===== config.mk =====
export PLATFORM = ihp-sg13g2
export DESIGN_NAME = dmem_arbiter
export DESIGN_NICKNAME = d
export VERILOG_FILES = /design/src/rtl/dmem_arb_pkg.sv /design/src/rtl/dmem_arb_pick.sv /design/src/rtl/dmem_arbiter.sv
export SDC_FILE = /design/constraint.sdc
export NUM_CORES = 1
export LEC_CHECK = 0
export ABC_AREA = 1
export BUFFER_PORTS_ARGS = -buffer_cell sg13g2_buf_2
export CORE_AREA = 22 22 173 176
export DETAILED_ROUTE_END_ITERATION = 8
export DIE_AREA = 0 0 195 198
export PLACE_DENSITY = 0.87
export SYNTH_ARGS = -nofsm -noshare
export SYNTH_HDL_FRONTEND = slang
export SYNTH_HIERARCHICAL = 1
export SYNTH_SLANG_ARGS = --single-unit

===== constraint.sdc =====
create_clock -name clk -period 5.2 [get_ports clk]
set_clock_uncertainty 0.05 [all_clocks]
set_input_delay 1.04 -clock clk [delete_from_list [all_inputs] [get_ports clk]]
set_output_delay 1.04 -clock clk [all_outputs]
set_load 0.005 [all_outputs]

===== src/rtl/dmem_arb_pkg.sv =====
// Shared state encoding, requester IDs and defaults for the data-memory arbiter.
package dmem_arb_pkg;

  typedef enum logic [1:0] {
    IDLE = 2'd0,
    RD   = 2'd1,
    WR   = 2'd2,
    DONE = 2'd3
  } state_e;

  localparam logic REQ_CORE   = 1'b0;
  localparam logic REQ_LOAD   = 1'b1;
  localparam int   DEPTH_DEF  = 64;
  localparam int   ADDR_W_DEF = 32;

  function automatic logic [7:0] byte_lane(input logic [31:0] w, input logic [1:0] idx);
    return w[{idx, 3'b000} +: 8];
  endfunction

endpackage


===== src/rtl/dmem_arb_pick.sv =====
// Two-way grant selection between core and image loader.
// DMEM_ARB_RR_EN selects round-robin on contention; otherwise the core has fixed priority.
module dmem_arb_pick
  import dmem_arb_pkg::*;
(
  input  logic c_req_i,
  input  logic l_req_i,
`ifdef DMEM_ARB_RR_EN
  input  logic last_i,
`endif
  output logic vld_o,
  output logic gnt_o
);

  assign vld_o = c_req_i | l_req_i;

`ifdef DMEM_ARB_RR_EN
  always_comb begin
    gnt_o = REQ_CORE;
    if (c_req_i && l_req_i) begin
      gnt_o = (last_i == REQ_CORE) ? REQ_LOAD : REQ_CORE;
    end else if (l_req_i) begin
      gnt_o = REQ_LOAD;
    end
  end
`else
  assign gnt_o = c_req_i ? REQ_CORE : REQ_LOAD;
`endif

endmodule


===== src/rtl/dmem_arbiter.sv =====
// Arbitrates core and loader access to a byte-wide data memory; words are written LSB first.
// Define DMEM_ARB_RR_EN for round-robin arbitration (default build: core has fixed priority).
module dmem_arbiter
  import dmem_arb_pkg::*;
#(
  parameter int ADDR_W = ADDR_W_DEF,
  parameter int DEPTH  = DEPTH_DEF
) (
  input  logic              clk,
  input  logic              rst_n,
  input  logic              c_req,
  input  logic              c_we,
  input  logic              c_word,
  input  logic [ADDR_W-1:0] c_addr,
  input  logic [31:0]       c_wdata,
  output logic              c_ack,
  output logic              c_err,
  output logic [31:0]       c_rdata,
  input  logic              l_req,
  input  logic              l_we,
  input  logic              l_word,
  input  logic [ADDR_W-1:0] l_addr,
  input  logic [31:0]       l_wdata,
  output logic              l_ack,
  output logic              l_err,
  output logic [31:0]       l_rdata,
  output logic              mem_we_n,
  output logic [ADDR_W-1:0] mem_a,
  output logic [7:0]        mem_din,
  input  logic [31:0]       mem_do,
  output logic              busy
);

  localparam logic [ADDR_W:0] LIMIT = (ADDR_W+1)'(DEPTH);

  state_e            state_q, state_d;
  logic [1:0]        cnt_q, cnt_d;
  logic              gnt_q, gnt_d;
  logic              err_q, err_d;
  logic [31:0]       rdata_q, rdata_d;
  logic              we_q, we_d;
  logic              word_q, word_d;
  logic [ADDR_W-1:0] addr_q, addr_d;
  logic [31:0]       wdata_q, wdata_d;

  logic              pick_vld, pick_gnt;
  logic              sel_we, sel_word;
  logic [ADDR_W-1:0] sel_addr;
  logic [31:0]       sel_wdata;
  logic [ADDR_W:0]   sel_end;

`ifdef DMEM_ARB_RR_EN
  logic last_q, last_d;

  dmem_arb_pick u_pick (
    .c_req_i (c_req),
    .l_req_i (l_req),
    .last_i  (last_q),
    .vld_o   (pick_vld),
    .gnt_o   (pick_gnt)
  );

  always_ff @(posedge clk or negedge rst_n) begin
    if (!rst_n) begin
      last_q <= REQ_LOAD;
    end else begin
      last_q <= last_d;
    end
  end
`else
  dmem_arb_pick u_pick (
    .c_req_i (c_req),
    .l_req_i (l_req),
    .vld_o   (pick_vld),
    .gnt_o   (pick_gnt)
  );
`endif

  assign sel_we    = (pick_gnt == REQ_LOAD) ? l_we    : c_we;
  assign sel_word  = (pick_gnt == REQ_LOAD) ? l_word  : c_word;
  assign sel_addr  = (pick_gnt == REQ_LOAD) ? l_addr  : c_addr;
  assign sel_wdata = (pick_gnt == REQ_LOAD) ? l_wdata : c_wdata;
  // One extra bit so an access straddling the top of the address space is still out of range.
  assign sel_end   = {1'b0, sel_addr} + {{(ADDR_W-1){1'b0}}, sel_word, sel_word};

  always_comb begin
    state_d = state_q;
    cnt_d   = cnt_q;
    gnt_d   = gnt_q;
    err_d   = err_q;
    rdata_d = rdata_q;
    we_d    = we_q;
    word_d  = word_q;
    addr_d  = addr_q;
    wdata_d = wdata_q;
`ifdef DMEM_ARB_RR_EN
    last_d  = last_q;
`endif
    case (state_q)
      IDLE: begin
        if (pick_vld) begin
          gnt_d   = pick_gnt;
          we_d    = sel_we;
          word_d  = sel_word;
          addr_d  = sel_addr;
          wdata_d = sel_wdata;
          cnt_d   = '0;
          err_d   = 1'b0;
          rdata_d = '0;
`ifdef DMEM_ARB_RR_EN
          last_d  = pick_gnt;
`endif
          if (sel_end >= LIMIT) begin
            err_d   = 1'b1;
            state_d = DONE;
          end else if (sel_we) begin
            state_d = WR;
          end else begin
            state_d = RD;
          end
        end
      end
      RD: begin
        rdata_d = word_q ? mem_do : {24'h0, mem_do[7:0]};
        state_d = DONE;
      end
      WR: begin
        if (!word_q || cnt_q == 2'd3) begin
          state_d = DONE;
        end else begin
          cnt_d = cnt_q + 2'd1;
        end
      end
      DONE:    state_d = IDLE;
      default: state_d = IDLE;
    endcase
  end

  always_ff @(posedge clk or negedge rst_n) begin
    if (!rst_n) begin
      state_q <= IDLE;
      cnt_q   <= '0;
      gnt_q   <= REQ_CORE;
      err_q   <= 1'b0;
      rdata_q <= '0;
    end else begin
      state_q <= state_d;
      cnt_q   <= cnt_d;
      gnt_q   <= gnt_d;
      err_q   <= err_d;
      rdata_q <= rdata_d;
    end
  end

  // Latched request fields are only consumed after IDLE reloads them.
  always_ff @(posedge clk) begin
    we_q    <= we_d;
    word_q  <= word_d;
    addr_q  <= addr_d;
    wdata_q <= wdata_d;
  end

  assign busy    = (state_q != IDLE);
  assign c_ack   = (state_q == DONE) && (gnt_q == REQ_CORE);
  assign l_ack   = (state_q == DONE) && (gnt_q == REQ_LOAD);
  assign c_err   = c_ack & err_q;
  assign l_err   = l_ack & err_q;
  assign c_rdata = c_ack ? rdata_q : '0;
  assign l_rdata = l_ack ? rdata_q : '0;

  always_comb begin
    mem_we_n = 1'b1;
    mem_a    = '0;
    mem_din  = '0;
    case (state_q)
      RD: mem_a = addr_q;
      WR: begin
        mem_we_n = 1'b0;
        mem_a    = addr_q + ADDR_W'(cnt_q);
        mem_din  = byte_lane(wdata_q, cnt_q);
      end
      default: ;
    endcase
  end

endmodule

==> results of run 1 <==
-- state kept, by name, summed over array words and instances, names as in the netlist --
name     cells
addr_q      32
cnt_q        2
err_q        1
gnt_q        1
rdata_q     32
state_q      2
wdata_q     32
word_q       1
-- cell families (layout without fill, tap and decap cells) --
logic type      count (synthesis)  after routing  synth area share, %
compound gates                209            209                 15.6
xor+xnor                        2              2                0.233
buf+inv                       199            524                 11.0
flops                         103            103                 40.4
mux                             2              2                0.291
other cells                     1             65               0.0581
simple gates                  501            501                 32.4
-- critical path, cell delays in order --
cell and delay [ns]:
buf_2 0.07, inv_4 0.03, buf_1 0.17, buf_1 0.17, buf_1 0.14, buf_1 0.18, buf_1 0.16, buf_1 0.18
nor2_1 0.07, nand2b_1 0.12, nor2_1 0.13, nand2_1 0.09, o21ai_1 0.06, nand2_1 0.07, nor2_1 0.06, nand3_1 0.07
nor2b_1 0.06, nand2_1 0.05, nor2_1 0.06, nand3_1 0.18, nor3_1 0.16, nor2b_1 0.06
-- layer usage --
layer | vias up | global-route usage [%]
Metal5 | - | 0
Metal4 | 4 | 0.174
Metal3 | 145 | 18.3
Metal2 | 3216 | 26.1
Metal1 | 4016 | -
-- cells in the mapped netlist --
master | instances | area [um2]
dfrbpq_1 | 103 | 5050
buf_2 | 2 | 18.1
buf_16 | 2 | 90.7
nor2b_1 | 9 | 81.6
and2_1 | 5 | 45.4
nor2_2 | 7 | 76.2
nand2_2 | 8 | 87.1
tiehi | 1 | 7.26
nor4_1 | 7 | 76.2
xnor2_1 | 2 | 29.0
buf_8 | 4 | 94.3
a221oi_1 | 9 | 131
nor4_2 | 2 | 43.5
nor3_1 | 27 | 245
or2_1 | 1 | 9.07
buf_4 | 3 | 43.5
nand3_1 | 41 | 372
inv_4 | 2 | 21.8
nor3_2 | 2 | 32.7
and3_1 | 1 | 12.7
nand2_1 | 139 | 1010
nor2_1 | 193 | 1400
nand2b_1 | 51 | 463
nand3b_1 | 1 | 12.7
mux2_1 | 2 | 36.3
nor2b_2 | 1 | 12.7
a21oi_1 | 77 | 699
nand4_1 | 5 | 54.4
or4_1 | 1 | 14.5
a22oi_1 | 1 | 10.8
inv_2 | 2 | 14.5
o21ai_1 | 122 | 1110
inv_1 | 138 | 751
buf_1 | 46 | 334
-- layout make-up --
cell class / instances / area share [%]
tie cells: 65 / 2.90
flip-flops and latches: 103 / 31.1
clock inverters: 9 / 0.301
repair buffers: 356 / 19.0
clock buffers: 17 / 4.61
multi-input cells: 714 / 37.3
inverters: 142 / 4.85
-- how the worst max path moves through the flow --
stage | from | end | slack, ns | depth (start not counted)
after floorplan | c_req | state_q[0]$_DFFE_PN0P_ | 2.75 | 17
after global placement | c_req | state_q[0]$_DFFE_PN0P_ | 1.82 | 22
after detailed placement | c_req | state_q[0]$_DFFE_PN0P_ | 1.70 | 22
after CTS | c_req | state_q[0]$_DFFE_PN0P_ | 1.98 | 22
after global routing | c_req | state_q[0]$_DFFE_PN0P_ | 1.73 | 22
final | c_req | state_q[0]$_DFFE_PN0P_ | 1.93 | 22
-- metrics by stage --
stage	instances	power [mW]	setup WS, ns	util, %
floorplan	1081	2.39	2.75	-
global placement	1380	2.88	1.82	67.8
detailed placement	1380	2.91	1.70	67.8
CTS	1406	3.62	1.98	71.3
global route	1406	3.82	1.73	71.3
finish	1406	3.61	1.93	71.3
-- power by group through the flow --
stage               sequential [mW]  clock (mW)  combinational, mW
floorplan                      1.66           0              0.726
global placement               1.70           0               1.17
detailed placement             1.71           0               1.19
CTS                            1.70       0.705               1.21
global route                   1.73       0.730               1.36
finish                         1.70       0.695               1.21
==> summary.md, run 1 <==
| Metric | Value |
|---|---|
| Status | complete, but fails checks |
| Failing checks | max-fanout violations |
| Post-DP HPWL | 27400 um |
| Grt ovf | 0 |
| Multi-input gate area in the final layout | 6060 um2 |
| Clock transition at path regs | 0.03 ns |
| Hold EP | wdata_q[6]$_DFFE_PP_ |
| Cell variety after synth | 34 |
| CTS Hold Buffers Added | 0 |
| Bufs on Longest Clock Path | 2 |
| Worst ir drop on vdd | 0.00300 V |
| Reg2reg end | addr_q[11]$_DFFE_PP_ |
| N_taps | 0 |
| H-tree depth | 4 |
| Post-DR wirelength/cell | 22.9 um |
| Fmax | 306 MHz |
| FF/Latch Area | 5050 um2 |
| Die Y | 198 um |
| Yosys warnings | 4 |
| # diodes | 0 |
| Final hold vios | 0 |
| Crit path max fanout | 8 |
| Root Driver | buf_8 |
| Area of the core | 22800 um2 |
| Largest net degree at the start of global routing | 17 |
| Slew @ Worst Pin | 0.338 ns |
| Min-delay worst type | flip-flop to flip-flop |
| Port buffer count | 277 |
| Hold Startpoint | wdata_q[6]$_DFFE_PP_ |
| # rows | 40 |
| DRC violations left | 0 |
| Pleak | 499 nW |
| Fin nets | 1567 |
| Metal3 WL post-DR | 15000 um |
| Crit path arrival time | 3.39 ns |
| Worst setup SP type | primary input |
| TritonCTS buffer count | 17 |
| Layout cell share with drive strength beyond 1 | 22.6% |
| Tmin final | 3.27 ns |
| DRT antenna net count | 0 |
| Slew headroom | 86.5% |
| Top Layer Used | Metal5 |
| All-Layer GR Usage | 10.9% |
| First-pass GRT wire length | 48500 um |
| Synth Register Bits | 103 |
| Number of global-route vias before repair | 7336 |
| Detailed Routing Iterations Pass 1 | 6 |
| DRT iter0 DRCs | 407 |
| Top Ports | 278 |
| Crit end category | flip-flop |
| Fillers | 1190 |
| Commonest cells after routing, fill and taps aside | buf_2, nor2_1, inv_1 |
| Postcts setup bufs | 0 |
| WL Metal2 | 16200 um |
| Synth-to-layout area growth | 30.2% |
| Max-fanout violation count | 1 |
| Cells after Synth | 1017 |
| Clock share of power | 19.3% |
| Post-Synthesis Cell Area | 12500 um2 |
| Final Max Tran Viols | 0 |
| Metal4 routed WL | 883 um |
| Via/cell ratio | 5.25 |
| Die area | 38600 um2 |
| Worst Reg-to-Reg Cells | 9 |
| Fin crit share | 62.8% |
| Final Setup Violations | 0 |
| Die width | 195 um |
| Switching power | 1.12 mW |
| Finished Cell Area | 16200 um2 |
| Via count | 7381 |
| Placer Congestion | 0.633 |
| Cell Area, Placed | 15500 um2 |
| Clk sinks | 103 |
| Final TNS setup | 0 ns |
| Initial antenna violation count | 0 |
| Switching Share | 30.9% |
| Seq pwr share | 47.2% |
| Starting Density | 54.8% |
| Avg Inst Size Synth | 12.3 um2 |
| R2r startpoint | state_q[0]$_DFFE_PN0P_ |
| P per Cell Area | 222 nW/um2 |
| CTS tree | done |
| Hold WS | 0.258 ns |
| Max-cap viol count | 0 |
| Post-cts sizing count | 0 |
| WP data required | 5.32 ns |
| Combinational group share of total power | 33.5% |
| Internal power | 2.49 mW |
| RSZ-0062 raised after global routing | no |
| WL final | 32100 um |
| Crit Path Category | primary input to flip-flop |
| Skew-Pair Late Insertion Delay | 0.29 ns |
| Hold depth | 2 |
| Flop-to-flop setup slack | 3.46 ns |
| Commonest non-fill, non-tap cell in the layout | buf_2 |
| Register area share after synthesis | 40.4% |
Note: power is estimated with default switching activity, not from simulation.
==> run 2, diff against run 1 <==
CORE_AREA = 22 22 178 181   (was 22 22 173 176)
DIE_AREA = 0 0 200 203   (was 0 0 195 198)
PLACE_DENSITY = 0.82   (was 0.87)
clock period = 3.32 ns   (was 5.2 ns; I/O delays follow)
==> summary.md, run 2 (synthesis results as in run 1) <==
| Metric | Value |
|---|---|
| Status | complete, but fails checks (unchanged) |
| Failing checks | max-fanout violations (unchanged) |
| N_taps | 0 (unchanged) |
| Crit path arrival time | 2.08 ns (was 3.39 ns) |
| Via count | 7369 (was 7381) |
| Worst Reg-to-Reg Cells | 9 (unchanged) |
| Multi-input gate area in the final layout | 6060 um2 (unchanged) |
| Hold Startpoint | wdata_q[27]$_DFFE_PP_ (was wdata_q[6]$_DFFE_PP_) |
| Crit path max fanout | 7 (was 8) |
| Cell mode on critical path | nand2_2 (was buf_1) |
| Die width | 200 um (was 195 um) |
| Port buffer count | 277 (unchanged) |
| Detailed Routing Iterations Pass 1 | 4 (was 6) |
| Starting Density | 51.8% (was 54.8%) |
| Commonest cells after routing, fill and taps aside | buf_2, nor2_1, inv_1 (unchanged) |
| R2r startpoint | state_q[0]$_DFFE_PN0P_ (unchanged) |
| Synth-to-layout area growth | 30.3% (was 30.2%) |
| Worst-path cell chain | nand2_2, o21ai_1, nand2_2, nor2_2, nand2_2, nor2_2, nand2_2, nor2_2, nand2_2, nor4_2, nand3_1, nor2b_1, nor2_2, buf_2 (was buf_2, inv_4, buf_1, buf_1, buf_1, buf_1, buf_1, buf_1, nor2_1, nand2b_1, nor2_1, nand2_1, o21ai_1, nand2_1, nor2_1, nand3_1, nor2b_1, nand2_1, nor2_1, nand3_1, nor3_1, nor2b_1) |
| # diodes | 0 (unchanged) |
| Final Setup Violations | 0 (unchanged) |
| Via/cell ratio | 5.24 (was 5.25) |
| Largest net degree at the start of global routing | 17 (unchanged) |
| # rows | 41 (was 40) |
| Max-cap viol count | 0 (unchanged) |
| Max-fanout violation count | 1 (unchanged) |
| CTS tree | done (unchanged) |
| Worst setup SP type | flip-flop (was primary input) |
| Final core occ | 67.5% (was 71.3%) |
| Pleak | 573 nW (was 499 nW) |
| Die area | 40600 um2 (was 38600 um2) |
| WP data required | 2.61 ns (was 5.32 ns) |
| Post-DP HPWL | 28200 um (was 27400 um) |
| Max incr delay on CP | 0.22 ns (was 0.18 ns) |
| WL Metal2 | 15900 um (was 16200 um) |
| Switching power | 1.76 mW (was 1.12 mW) |
| Slew headroom | 86.4% (was 86.5%) |
| Number of global-route vias before repair | 7481 (was 7336) |
| Grt ovf | 0 (unchanged) |
| Biggest regs | addr_q (32), rdata_q (32), wdata_q (32) (unchanged) |
| H-tree depth | 4 (unchanged) |
| DRT iter0 DRCs | 360 (was 407) |
| Min-delay worst type | flip-flop to flip-flop (unchanged) |
| Top Ports | 278 (unchanged) |
| Flop-to-flop setup slack | 1.61 ns (was 3.46 ns) |
| Seq pwr share | 47.3% (was 47.2%) |
| Fin nets | 1568 (was 1567) |
| Final TNS setup | 0 ns (unchanged) |
| Metal3 WL post-DR | 15800 um (was 15000 um) |
| Initial antenna violation count | 0 (unchanged) |
| CTS Hold Buffers Added | 0 (unchanged) |
| Skew-Pair Late Insertion Delay | 0.29 ns (about the same) |
| WL final | 32700 um (was 32100 um) |
| First-pass GRT wire length | 48900 um (was 48500 um) |
| Tot Pwr | 5.67 mW (was 3.61 mW) |
| Slowest CP cell | nor4_2 (was buf_1) |
| Tmin final | 2.79 ns |
| Fillers | 1305 (was 1190) |
| RSZ-0062 raised after global routing | no (unchanged) |
| All-Layer GR Usage | 10.5% (was 10.9%) |
| P per Cell Area | 349 nW/um2 (was 222 nW/um2) |
| Clock transition at path regs | 0.03 ns (about the same) |
| Postcts setup bufs | 0 (unchanged) |
| Crit end category | output pin (was flip-flop) |
| Layout cell share with drive strength beyond 1 | 22.7% (was 22.6%) |
| FF/Latch Area | 5050 um2 (unchanged) |
| Worst ir drop on vdd | 0.00413 V (was 0.00300 V) |
| Fin crit share | 84.1% |
| Placer Congestion | 0.610 (was 0.633) |
| Metal4 routed WL | 977 um (was 883 um) |
| DRT antenna net count | 0 (unchanged) |
| Bufs on Longest Clock Path | 2 (unchanged) |
| Switching Share | 31.0% (was 30.9%) |
| TritonCTS buffer count | 17 (unchanged) |
| Hold depth | 2 (unchanged) |
| Commonest non-fill, non-tap cell in the layout | buf_2 (unchanged) |
| Area of the core | 24100 um2 (was 22800 um2) |
| Post-DR wirelength/cell | 23.3 um (was 22.9 um) |
| DRC violations left | 0 (unchanged) |
| Post-cts sizing count | 0 (unchanged) |
| Clk sinks | 103 (unchanged) |
| Setup crit start | cnt_q[0]$_DFFE_PN0P_ (was c_req) |
| Clock share of power | 19.2% (was 19.3%) |
| Die Y | 203 um (was 198 um) |
| Internal power | 3.91 mW (was 2.49 mW) |
| Crit Path Category | flip-flop to output pin (was primary input to flip-flop) |
| Final Max Tran Viols | 0 (unchanged) |
| Combinational group share of total power | 33.4% (was 33.5%) |
| Root Driver | buf_8 (unchanged) |
| Fmax | 358 MHz |
| Final hold vios | 0 (unchanged) |
| Slew @ Worst Pin | 0.342 ns (was 0.338 ns) |
-- run 2: changes by cell type in the layout (fill, tap and decap cells not counted) --
cell,previous run,this run
buf_2,277,279
buf_1,79,78
-- run 2: path summary, 6_finish.rpt --
| path | endpoint |
|---|---|
| max | mem_a[31] |
| min | wdata_q[27]$_DFFE_PP_ |
| max reg2reg | wdata_q[21]$_DFFE_PP_ |
| min reg2reg | wdata_q[27]$_DFFE_PP_ |
| max in group asynchronous | rdata_q[13]$_DFFE_PN0P_ |
| min in group asynchronous | rdata_q[24]$_DFFE_PN0P_ |
-- run 2: power groups by stage --
stage | registers, mW | clock network [mW] | logic, mW
floorplan | 2.60 | 0 | 1.14
global placement | 2.68 | 0 | 1.85
detailed placement | 2.70 | 0 | 1.87
CTS | 2.68 | 1.11 | 1.90
global route | 2.72 | 1.15 | 2.12
finish | 2.68 | 1.09 | 1.89
-- run 2: per-layer routing --
metal	global-route usage [%]	vias up	part of all wire (%)
Metal1	-	4017	-
Metal2	24.5	3195	49
Metal3	17.9	157	48
Metal5	0	-	0
Metal4	0.184	0	3.0
-- run 2: cell type report --
type	count	share of cell area, %
sequential	103	31.0
timing repair buffer	357	19.0
multi-input combinational	714	37.3
inverter	142	4.84
tie	65	2.90
clock inverter	9	0.301
clock buffer	17	4.61
-- run 2: metrics by stage --
step | worst slack [ns] | std cells | hold WS (ns) | area [um2]
finish | 0.529 | 1407 | 0.252 | 16300
detailed placement | 0.623 | 1381 | 0.243 | 15500
global placement | 0.790 | 1381 | 0.242 | 15500
floorplan | 1.24 | 1081 | 0.231 | 12900
global route | 0.397 | 1407 | 0.275 | 16300
CTS | 0.546 | 1407 | 0.254 | 16300
-- run 2: critical path: cells and delay by family (launching register included) --
family                 cells  cell delay [ns]
AND/OR/NAND/NOR           12             1.31
flip-flops                 1             0.21
AO/OA/AOI/OAI              1             0.19
buffers and inverters      1             0.09
==> run 3, diff against run 2 <==
CORE_AREA = 22 22 186 189   (was 22 22 178 181)
DIE_AREA = 0 0 208 211   (was 0 0 200 203)
PLACE_DENSITY = 0.78   (was 0.82)
clock period = 2.36 ns   (was 3.32 ns; I/O delays follow)
==> summary.md, run 3 (synthesis results as in run 1) <==
| Metric | Value |
|---|---|
| Crit end category | output pin (unchanged) |
| Via count | 7581 (was 7369) |
| RSZ-0062 raised after global routing | yes (was no) |
| First-pass GRT wire length | 49500 um (was 48900 um) |
| Worst setup SP type | flip-flop (unchanged) |
| Grt ovf | 0 (unchanged) |
| Fmax | 415 MHz |
| Failing checks | max-fanout violations, negative setup slack (was max-fanout violations) |
| Skew-Pair Late Insertion Delay | 0.30 ns (was 0.29 ns) |
| Placer Congestion | 0.585 (was 0.610) |
| Largest net degree at the start of global routing | 17 (unchanged) |
| Die width | 208 um (was 200 um) |
| Commonest cells after routing, fill and taps aside | buf_2, nor2_1, inv_1 (unchanged) |
| Biggest regs | addr_q (32), rdata_q (32), wdata_q (32) (unchanged) |
| N_taps | 0 (unchanged) |
| DRT antenna net count | 0 (unchanged) |
| Slew @ Worst Pin | 0.335 ns (was 0.342 ns) |
| CTS Hold Buffers Added | 0 (unchanged) |
| Synth-to-layout area growth | 34.3% (was 30.3%) |
| Top Ports | 278 (unchanged) |
| # diodes | 0 (unchanged) |
| Layout cell share with drive strength beyond 1 | 25.3% (was 22.7%) |
| DRC violations left | 0 (unchanged) |
| Initial antenna violation count | 0 (unchanged) |
| Via/cell ratio | 5.24 (about the same) |
| Final Setup Violations | 3 (was 0) |
| Final core occ | 61.6% (was 67.5%) |
| Slew headroom | 86.6% (was 86.4%) |
| Worst Reg-to-Reg Cells | 7 (was 9) |
| Top Layer Used | Metal5 (was Metal4) |
| DRT iter0 DRCs | 334 (was 360) |
| Root Driver | buf_8 (unchanged) |
| Number of global-route vias before repair | 7485 (was 7481) |
| Metal3 WL post-DR | 15800 um (about the same) |
| Fin nets | 1607 (was 1568) |
| Post-DR wirelength/cell | 23.5 um (was 23.3 um) |
| Slowest CP cell | nor4_2 (unchanged) |
| H-tree depth | 4 (unchanged) |
| Tmin final | 2.41 ns |
| Worst ir drop on vdd | 0.0107 V (was 0.00413 V) |
| Final hold vios | 0 (unchanged) |
| CTS tree | done (unchanged) |
| # rows | 44 (was 41) |
| Worst-path cell chain | inv_2, nor4_2, inv_2, nor2_1, inv_1, nor2_1, inv_1, nor2_2, nand2_2, nor4_2, nand3_1, nor2b_2, nor2_2, buf_2 (was nand2_2, o21ai_1, nand2_2, nor2_2, nand2_2, nor2_2, nand2_2, nor2_2, nand2_2, nor4_2, nand3_1, nor2b_1, nor2_2, buf_2) |
| Status | complete, but fails checks (unchanged) |
| Clk sinks | 103 (unchanged) |
| Commonest non-fill, non-tap cell in the layout | buf_2 (unchanged) |
| Fillers | 1501 (was 1305) |
| Max-cap viol count | 0 (unchanged) |
| Tot Pwr | 8.11 mW (was 5.67 mW) |
| P per Cell Area | 484 nW/um2 (was 349 nW/um2) |
| Post-DP HPWL | 28100 um (was 28200 um) |
| Crit Path Category | flip-flop to output pin (unchanged) |
| Crit path max fanout | 4 (was 7) |
| WL Metal2 | 17300 um (was 15900 um) |
| Hold depth | 2 (unchanged) |
| TritonCTS buffer count | 17 (unchanged) |
| Starting Density | 45.8% (was 51.8%) |
| Die area | 43900 um2 (was 40600 um2) |
| WP data required | 1.84 ns (was 2.61 ns) |
| Fin crit share | 102% |
| PnR worst setup slack | -0.0501 ns (was 0.529 ns) |
| Final Max Tran Viols | 0 (unchanged) |
| Detailed Routing Iterations Pass 1 | 4 (unchanged) |
| Max incr delay on CP | 0.21 ns (was 0.22 ns) |
| Min-delay worst type | flip-flop to flip-flop (unchanged) |
| Die Y | 211 um (was 203 um) |
| WL final | 33900 um (was 32700 um) |
| All-Layer GR Usage | 9.83% (was 10.5%) |
| Pleak | 750 nW (was 573 nW) |
| Port buffer count | 277 (unchanged) |
| Max-fanout violation count | 1 (unchanged) |
| Metal4 routed WL | 829 um (was 977 um) |
| Bufs on Longest Clock Path | 2 (unchanged) |
| Area of the core | 27200 um2 (was 24100 um2) |
| Clock transition at path regs | 0.03 ns (about the same) |
| Crit path arrival time | 1.89 ns (was 2.08 ns) |
-- run 3: worst paths after layout --
kind | endpoint | slack [ns] | startpoint
worst min-delay path | wdata_q[28]$_DFFE_PP_ | 0.26 | wdata_q[28]$_DFFE_PP_
worst min register to register | wdata_q[28]$_DFFE_PP_ | 0.26 | wdata_q[28]$_DFFE_PP_
worst max register to register | addr_q[14]$_DFFE_PP_ | 0.80 | state_q[0]$_DFFE_PN0P_
worst max-delay path | mem_a[31] | -0.05 | addr_q[13]$_DFFE_PP_
min in group asynchronous | rdata_q[28]$_DFFE_PN0P_ | 0.36 | rst_n
max in group asynchronous | err_q$_DFFE_PN0P_ | 1.40 | rst_n
-- run 3: cell type report --
class | instances | area (um2) | area share, %
Sequential cell | 103 | 5050 | 30.1
Multi-Input combinational cell | 714 | 6190 | 37.0
Tie cell | 65 | 472 | 2.81
Inverter | 142 | 804 | 4.80
Clock buffer | 17 | 749 | 4.47
Clock inverter | 9 | 49.0 | 0.292
Timing Repair Buffer | 396 | 3440 | 20.5
-- run 3: worst max-delay path: cells and delay by family (launching register included) --
family	cells	cell delay [ns]
buffers and inverters	5	0.37
flip-flops	1	0.20
AND/OR/NAND/NOR	9	1.02
-- run 3: what timing repair did --
item                       4_1_cts  5_1_grt
gates resized for setup          5       34
pin swaps                        8       22
setup buffers                   24       18
setup endpoints to repair        9       18
-- run 3: metal layers --
layer / track usage (%) / vias to the layer above
Metal4: 0.140 / 2
Metal5: 0 / -
Metal3: 16.4 / 147
Metal1: - / 4105
Metal2: 23.4 / 3327
-- run 3: metrics by stage --
step | cell area [um2] | cells | hold WS, ns | setup slack [ns] | TNS, ns
after floorplan | 12900 | 1081 | 0.231 | 0.475 | 0
after global placement | 15500 | 1388 | 0.242 | 0.126 | 0
after detailed placement | 15500 | 1388 | 0.245 | 0.0306 | 0
after CTS | 16600 | 1438 | 0.256 | -0.0477 | -0.137
after global routing | 16800 | 1446 | 0.254 | -0.196 | -1.24
final | 16800 | 1446 | 0.255 | -0.0501 | -0.0818
-- run 3: where the power goes --
group	internal, mW	switching (mW)
registers	3.47	0.307
clock network	1.03	0.514
logic	1.07	1.72
total	5.56	2.54
